[src/rtl/commit_monitor.sv]
// commit_monitor: classifies retired instructions into a record FIFO, keeps counters, sequences halt.
// Optional macro TRACE_FILTER_EN adds filter_mask[4:0] to suppress pushes per kind.
module commit_monitor #(
  parameter int DEPTH = 8,
  parameter int CNT_W = 32
) (
  input  logic             clk,
  input  logic             rst_n,
  input  logic             in_valid,
  input  logic [15:0]      in_pc,
  input  logic [15:0]      in_inst,
  input  logic             in_regwrite,
  input  logic [3:0]       in_wreg,
  input  logic [15:0]      in_wdata,
  input  logic             in_memread,
  input  logic             in_memwrite,
  input  logic [15:0]      in_memaddr,
  input  logic [15:0]      in_memdata,
  input  logic             in_halt,
`ifdef TRACE_FILTER_EN
  input  logic [4:0]       filter_mask,
`endif
  output logic             out_valid,
  input  logic             out_ready,
  output logic [2:0]       out_kind,
  output logic [CNT_W-1:0] out_inum,
  output logic [15:0]      out_pc,
  output logic [3:0]       out_reg,
  output logic [15:0]      out_value,
  output logic [15:0]      out_addr,
  output logic [CNT_W-1:0] inst_count,
  output logic [CNT_W-1:0] cycle_count,
  output logic [CNT_W-1:0] drop_count,
  output logic             overflow,
  output logic             halted
);

  localparam int AW = $clog2(DEPTH);
  localparam logic [AW:0] FULL = (AW+1)'(DEPTH);
  localparam logic [AW:0] ONE = (AW+1)'(1);

  localparam logic [2:0] KOTHER = 3'd0;
  localparam logic [2:0] KREG = 3'd1;
  localparam logic [2:0] KLOAD = 3'd2;
  localparam logic [2:0] KSTORE = 3'd3;
  localparam logic [2:0] KHALT = 3'd4;

  typedef enum logic [1:0] {
    RUN,
    DRAIN,
    HALTED
  } state_t;

  typedef struct packed {
    logic [2:0]       kind;
    logic [CNT_W-1:0] inum;
    logic [15:0]      pc;
    logic [3:0]       rd;
    logic [15:0]      value;
    logic [15:0]      addr;
  } rec_t;

  state_t state, stateNext;
  rec_t mem [DEPTH];
  rec_t newRec, headRec;
  logic [AW-1:0] wrPtr, rdPtr;
  logic [AW:0] count;
  logic [CNT_W-1:0] instCount, cycleCount, dropCount;
  logic ovf;
  logic retire, empty, full, pop, push, keep, drop;
  logic unusedInst;

  assign unusedInst = ^in_inst;

  assign retire = in_valid & (state == RUN);
  assign empty = (count == '0);
  assign full = (count == FULL);
  assign out_valid = ~empty & (state != HALTED);
  assign pop = out_valid & out_ready;

`ifdef TRACE_FILTER_EN
  assign keep = filter_mask[newRec.kind];
`else
  assign keep = 1'b1;
`endif

  // a full FIFO still accepts when the head leaves this cycle
  assign push = retire & keep & (~full | pop);
  assign drop = retire & keep & full & ~pop;

  always_comb begin
    newRec = '0;
    newRec.inum = instCount;
    newRec.pc = in_pc;
    if (in_halt) begin
      newRec.kind = KHALT;
    end else if (in_regwrite & in_memread) begin
      newRec.kind = KLOAD;
      newRec.rd = in_wreg;
      newRec.value = in_wdata;
      newRec.addr = in_memaddr;
    end else if (in_regwrite) begin
      newRec.kind = KREG;
      newRec.rd = in_wreg;
      newRec.value = in_wdata;
    end else if (in_memwrite) begin
      newRec.kind = KSTORE;
      newRec.value = in_memdata;
      newRec.addr = in_memaddr;
    end else begin
      newRec.kind = KOTHER;
    end
  end

  always_comb begin
    stateNext = state;
    unique case (state)
      RUN:
        if (retire & in_halt) stateNext = DRAIN;
      DRAIN:
        if (empty | ((count == ONE) & pop))
          stateNext = HALTED;
      HALTED:
        stateNext = HALTED;
      default:
        stateNext = RUN;
    endcase
  end

  always_ff @(posedge clk) begin
    if (!rst_n) begin
      state <= RUN;
      wrPtr <= '0;
      rdPtr <= '0;
      count <= '0;
      instCount <= '0;
      cycleCount <= '0;
      dropCount <= '0;
      ovf <= 1'b0;
    end else begin
      state <= stateNext;
      if (push) wrPtr <= wrPtr + AW'(1);
      if (pop) rdPtr <= rdPtr + AW'(1);
      count <= count + (AW+1)'(push) - (AW+1)'(pop);
      if (retire) instCount <= instCount + CNT_W'(1);
      if (state != HALTED)
        cycleCount <= cycleCount + CNT_W'(1);
      if (drop) begin
        dropCount <= dropCount + CNT_W'(1);
        ovf <= 1'b1;
      end
    end
  end

  always_ff @(posedge clk) begin
    if (push) mem[wrPtr] <= newRec;
  end

  assign headRec = out_valid ? mem[rdPtr] : '0;

  assign out_kind = headRec.kind;
  assign out_inum = headRec.inum;
  assign out_pc = headRec.pc;
  assign out_reg = headRec.rd;
  assign out_value = headRec.value;
  assign out_addr = headRec.addr;

  assign inst_count = instCount;
  assign cycle_count = cycleCount;
  assign drop_count = dropCount;
  assign overflow = ovf;
  assign halted = (state == HALTED);

endmodule

[config.mk]
export PLATFORM = ihp-sg13g2
export DESIGN_NAME = commit_monitor
export DESIGN_NICKNAME = d
export VERILOG_FILES = /design/src/rtl/commit_monitor.sv
export SDC_FILE = /design/constraint.sdc
export NUM_CORES = 1
export LEC_CHECK = 0
export BUFFER_PORTS_ARGS = -buffer_cell sg13g2_buf_4
export CAP_MARGIN = 20
export CORE_MARGIN = 17
export CORE_UTILIZATION = 60
export DETAILED_ROUTE_END_ITERATION = 8
export PLACE_DENSITY = 0.82
export SKIP_CTS_REPAIR_TIMING = 1
export SLEW_MARGIN = 20
export SYNTH_ARGS = -nofsm -noshare
export SYNTH_HDL_FRONTEND = slang
export SYNTH_SLANG_ARGS = --single-unit
[constraint.sdc]
create_clock -name clk -period 1.67 [get_ports clk]
set_input_delay 0.334 -clock clk [delete_from_list [all_inputs] [get_ports clk]]
set_output_delay 0.334 -clock clk [all_outputs]
set_load 0.005 [all_outputs]
==> results of run 1 <==
## worst register-to-register path: cells and delay by family, from the launching register on
| kind | cells | stage delay, ps |
|---|---|---|
| buf+inv | 2 | 200 |
| flops | 1 | 260 |
| compound gates | 2 | 210 |
| simple gates | 3 | 780 |
## logic make-up (layout without fill, tap and decap cells)
kind of cell | count (synthesis) | count (layout) | synth area share [%]
AO/OA/AOI/OAI | 162 | 162 | 2.21
XOR/XNOR | 70 | 70 | 1.44
flip-flops | 808 | 808 | 56.0
AND/OR/NAND/NOR | 518 | 518 | 6.62
other | 1 | 808 | 0.0103
buffers and inverters | 376 | 828 | 6.18
multiplexers | 879 | 879 | 27.5
## cell usage in the layout (no fill, tap or decap), drive strengths merged
cell and instances:
mux4 174, nand2 120, or4 2, and4 8
nor3 21, nor2 95, and2 53, nor4 16
nor2b 5, nand3b 7, inv 25, or2 7
nand4 36, o21ai 24, nand3 32, tiehi 808
dfrbpq 808, a21oi 118, xor2 32, or3 18
nand2b 92, mux2 705, a22oi 2, xnor2 38
a21o 18, buf 803, and3 6
## area by class of cell
| cell class | count | area, µm² | share of cell area (%) |
|---|---|---|---|
| flip-flops and latches | 808 | 39600 | 44.3 |
| multi-input cells | 1629 | 27400 | 30.6 |
| tie cells | 808 | 5860 | 6.56 |
| inverters | 25 | 136 | 0.152 |
| repair buffers | 674 | 10500 | 11.8 |
| clock buffers | 129 | 5850 | 6.55 |
## metal layers
metal / up-vias / share of wire (%) / GRT usage [%]
Metal1: 12491 / - / -
Metal2: 11676 / 57 / 29.8
Metal3: 413 / 41 / 17.6
Metal4: 2 / 1.7 / 0.0618
Metal5: - / 0.025 / 0
## how the worst min path moves through the flow
stage	start	end	slack, ps	cells past startpoint
5_1_grt	in_pc[0]	mem[3][36]	120	2
2_1_floorplan	overflow	overflow	290	2
4_1_cts	in_pc[8]	mem[1][44]	140	2
6_report	in_pc[8]	mem[1][44]	200	2
3_5_place_dp	mem[6][27]	mem[6][27]	310	1
3_3_place_gp	cycle_count[31]	cycle_count[31]	300	2
## state kept, by name, summed over array words and instances (netlist names), named ones only
name         count
overflow         1
state            2
cycle_count     32
rdPtr            3
wrPtr            3
count            4
drop_count      32
mem            696
inst_count      32
## per-stage QoR
step / instance area, µm² / util, % / setup WS, ps
after global placement: 80500 / 69.0 / 4.34
after CTS: 86300 / 74.0 / -395
after floorplan: 76500 / - / 237
after detailed placement: 80500 / 69.0 / -229
final: 89400 / 76.6 / -85.6
after global routing: 89400 / 76.6 / -182
## where the power goes
group | internal [W] | switching [W]
registers | 0.0287 | 0.000699
logic | 0.00356 | 0.00261
clock network | 0.0112 | 0.00567
total | 0.0435 | 0.00898
==> results.cfg, run 1 <==
[power_and_ir_drop]
pwr_density_cell_mw_per_mm2 = 587
ir_drop_mv = 10.8
leakage_nw = 2540
power_w = 0.0525

[synthesis]
ys_types = 38
synth_top_area_cell = dfrbpq_1
ys.flop_type = dfrbpq_1
yosys_warnings = 1
netlist.area_leader.share_pct = 56.0
syn_avg_cell_area_um2 = 25.1
synth_most_common_cell = dfrbpq_1
ys_ff_latch = 808
synth_top_cells_by_count = dfrbpq_1 (808), mux2_1 (705), buf_1 (199)
yosysSeqAreaShare_pct = 56.0
syn_inst = 2814
netlist_area_mm2 = 0.0706
synth_top_cells_by_area = dfrbpq_1 (56%), mux2_1 (18%), mux4_1 (9.4%)

[placement]
portBuffers = 261
dp_hpwl_mm = 96.1
placed_cells = 3898
gp_congestion = 0.526

[worst_setup_path]
endpoint = out_inum[9]
path_max_fanout = 8
path_common_cell = buf_8
cp_top_family = buffers and inverters
cp.depth = 8
slowest_stage = dfrbpq_2
path_buf_inv = 5
crit_path_max_incr_delay_ps = 200
end_kind = primary output
path_cells = buf_8 -> buf_16 -> buf_2 -> buf_8 -> mux4_1 -> nand2b_1 -> a21oi_2 -> buf_4
cp_data_arrival_time_ps = 1420
reg2reg_depth = 7
r2r_slack_ps = 100
cp_data_required_time_ps = 1340
startpoint_type = flip-flop
r2r-start = inst_count[7]
regToRegEndpoint = inst_count[25]
critical_path_class = flip-flop to primary output

[run_status]
violations = fanout limit, setup timing
outcome = finished, violations left

[clock_network]
insertion_delay_ps = 360
htreeDepth = 4
clkTransAtPathRegs_ps = 20
clkSinkCount = 808
clk_path_buf_depth = 3
cts_tree = done
cts_root_buffer = buf_16
cts_buffers = 118

[cells_and_area]
fill_cells = 4002
syn2layout_area_growth_pct = 26.5
drive_above_1_share_pct = 19.7
post_layout_nonfiller_instances = 4073
fin_nets = 4156
antenna_cells = 0

[timing]
post-route-period-util_pct = 105
tightest_slew_ps = 314
fin_crit_ps = 1760
rsz0062_at_grt = true
whs_ps = 205
drv_fanout = 1
finalClockSkew_ps = 15.0
max_freq_ghz = 0.570
slew_violations = 0
final-setup-viol-count = 63
hold_viol_final = 0
slew_headroom_pct = 87.5
setup_ws_ps = -85.6
setup_tns_ps = -1760

[route]
dr_wl_metal4_mm = 2.30
wire_per_inst_um = 32.5
drt-metal2-wl_mm = 75.6
ant_nets = 0
viasPerCell = 6.04
drcViolationCount = 0
drt_iter0_drc = 1265
via_count = 24582
wirelength_mm = 132
metal3_wirelength_mm = 54.5
dr.pass1.iters = 5

[floorplan]
core_mm2 = 0.117
nWellTaps = 0
fp.dieH_um = 377
die-area_mm2 = 0.142
fp.dieW_um = 377
start_util_pct = 60.6
io_pins = 278
num_rows = 90

[grt]
grt_max_degree = 17
grt.total_usage_pct = 11.6
grt-ovfl-total = 0
grt_pass1_vias = 26376
antenna_found_initial = 0
grt_pass1_wl_mm = 197

[flow_run]
cap_violations = 0

[min_path]
hold_path_class = primary input to flip-flop
(Power assumes the default switching activity.)
==> run 2, diff against run 1 <==
- ABC_AREA: default -> 1
- CORE_MARGIN: 17 -> 30
==> run 2 against run 1 <==
  * The flow still finishes with violations (fanout limit, setup timing)
  * Wire length grew 35%
  * Critical path depth is 10 higher
  * Power up 21%
  * Clock power hardly changed
  * Setup slack got worse by 390 ps
  * Clock skew down 0.89 ps
  * Worst hold slack worse by 54 ps
  * Sequential share of layout area fell by 3.4 points
  * Sequential cell count unchanged
  * Register-to-register slack worse by 580 ps
  * Area after synthesis shrank 1.3%
  * Largest power group unchanged
  * Highest routed layer unchanged
==> results.cfg, run 2 <==
[timing]
slew_headroom_pct = 82.3
max_freq_ghz = 0.466
final-setup-viol-count = 628
post-route-period-util_pct = 129
slew_violations = 0
whs_ps = 151
finalClockSkew_ps = 14.1
setup_ws_ps = -476
drv_fanout = 1
fin_crit_ps = 2150
hold_viol_final = 0
tightest_slew_ps = 443
rsz0062_at_grt = true
setup_tns_ps = -53890

[grt]
grt_pass1_vias = 33851
grt.total_usage_pct = 12.0
grt-ovfl-total = 0
grt_max_degree = 17
grt_pass1_wl_mm = 234
antenna_found_initial = 0

[placement]
portBuffers = 261
gp_congestion = 0.531
placed_cells = 5817
pre_cts_slack_ps = -398
dp_hpwl_mm = 114

[floorplan]
fp.dieW_um = 401
core_mm2 = 0.116
die-area_mm2 = 0.161
nWellTaps = 0
fp.dieH_um = 401
num_rows = 90
start_util_pct = 60.2
io_pins = 278

[cells_and_area]
final_cell_mix = tiehi (808), dfrbpq_1 (798), o21ai_1 (677)
mostFrequentLayoutCell = tiehi
antenna_cells = 0
syn2layout_area_growth_pct = 38.9
largest_reg_flops = 696
post_layout_nonfiller_instances = 6037
regMostFlops = mem
ff_latch_area_mm2 = 0.0396
fill_cells = 3586
fin_nets = 6120
multi_input_area_mm2 = 0.0259
drive_above_1_share_pct = 19.5

[clock_network]
cts_root_buffer = buf_16
htreeDepth = 4
cts_buffers = 118
clk_path_buf_depth = 3
clkSinkCount = 808
insertion_delay_ps = 360
clkTransAtPathRegs_ps = 30
cts_tree = done

[synthesis]
netlist_area_mm2 = 0.0697
yosysSeqAreaShare_pct = 56.8
syn_inst = 4391
netlist.area_leader.share_pct = 56.8
synth_top_area_cell = dfrbpq_1
synth_top_cells_by_area = dfrbpq_1 (57%), o21ai_1 (8.8%), a21oi_1 (7.8%)
ys.flop_type = dfrbpq_1
synth_top_cells_by_count = dfrbpq_1 (808), o21ai_1 (677), a21oi_1 (600)
ys_ff_latch = 808
ys_types = 31
yosys_warnings = 1
synth_most_common_cell = dfrbpq_1
syn_avg_cell_area_um2 = 15.9

[route]
viasPerCell = 6.22
drt-metal2-wl_mm = 92.7
drt_iter0_drc = 3170
via_count = 37579
drcViolationCount = 0
dr_wl_metal4_mm = 16.5
metal3_wirelength_mm = 69.8
dr.pass1.iters = 5
wire_per_inst_um = 29.7
wirelength_mm = 179
ant_nets = 0

[worst_setup_path]
end_kind = flip-flop
path_max_fanout = 3
cp_data_required_time_ps = 1880
critical_path_class = flip-flop to flip-flop
startpoint_type = flip-flop
cp_data_arrival_time_ps = 2360

[flow_run]
cap_violations = 0

[power_and_ir_drop]
leakage_nw = 2180
power_w = 0.0637
pwr_density_cell_mw_per_mm2 = 657
ir_drop_mv = 14.4

[run_status]
violations = fanout limit, setup timing
outcome = finished, violations left

[min_path]
hold_path_class = primary input to flip-flop
## run 2: critical path: stages, from the launching register on
cell and delay, ps:
dfrbpq_2 190, nor3_2 140, nand2_2 100, nor2_2 90, nand2_2 70, buf_2 90, nor2_2 90, nand3_1 140
nor2_2 90, nand2_2 70, nor2_2 100, nand2_2 70, nor2_2 80, nand3_1 110, nor2_2 100, nand3_1 110
nor3_2 130, nor2_1 80, nor3_1 120
## run 2: kinds of logic (layout without fill, tap and decap cells)
group	Yosys count	after routing	share of synthesized area, %
flops	808	808	56.8
mux	106	106	2.76
other cells	1	808	0.0104
buf+inv	813	1652	7.57
simple gates	1250	1250	14.0
compound gates	1403	1403	18.7
xor+xnor	10	10	0.208
## run 2: path summary, 6_finish.rpt
| kind | start | end | slack (ps) | cells past startpoint |
|---|---|---|---|---|
| max | state[1] | inst_count[20] | -480 | 18 |
| min | in_pc[6] | mem[3][42] | 150 | 3 |
| max reg2reg | state[1] | inst_count[20] | -480 | 18 |
| min reg2reg | mem[1][38] | mem[1][38] | 290 | 2 |
## run 2: area by class of cell
cell class	count	share of cell area [%]
inverter	388	2.24
sequential	808	40.9
tie	808	6.06
multi-input combinational	2769	26.8
clock buffer	129	6.04
timing repair buffer	1135	18.0
## run 2: routing by layer
layer | vias to the layer above | share of wire (%) | track usage, %
Metal5 | - | 0.10 | 0
Metal2 | 17539 | 52 | 30.6
Metal4 | 31 | 9.2 | 0.449
Metal1 | 17680 | - | -
Metal3 | 2329 | 39 | 18.2
## run 2: power by group
group          total [W]  switching (W)  internal, W
logic             0.0135        0.00742      0.00610
clock network     0.0171        0.00593       0.0112
registers         0.0330        0.00131       0.0317
total             0.0637         0.0147       0.0490
## run 2: metrics by stage
step                      util [%]  area, µm²
final                         83.6      96800
after global routing          83.6      96800
after CTS                     78.7      91100
after detailed placement      73.6      85200
after global placement        73.6      85200
after floorplan                  -      75700
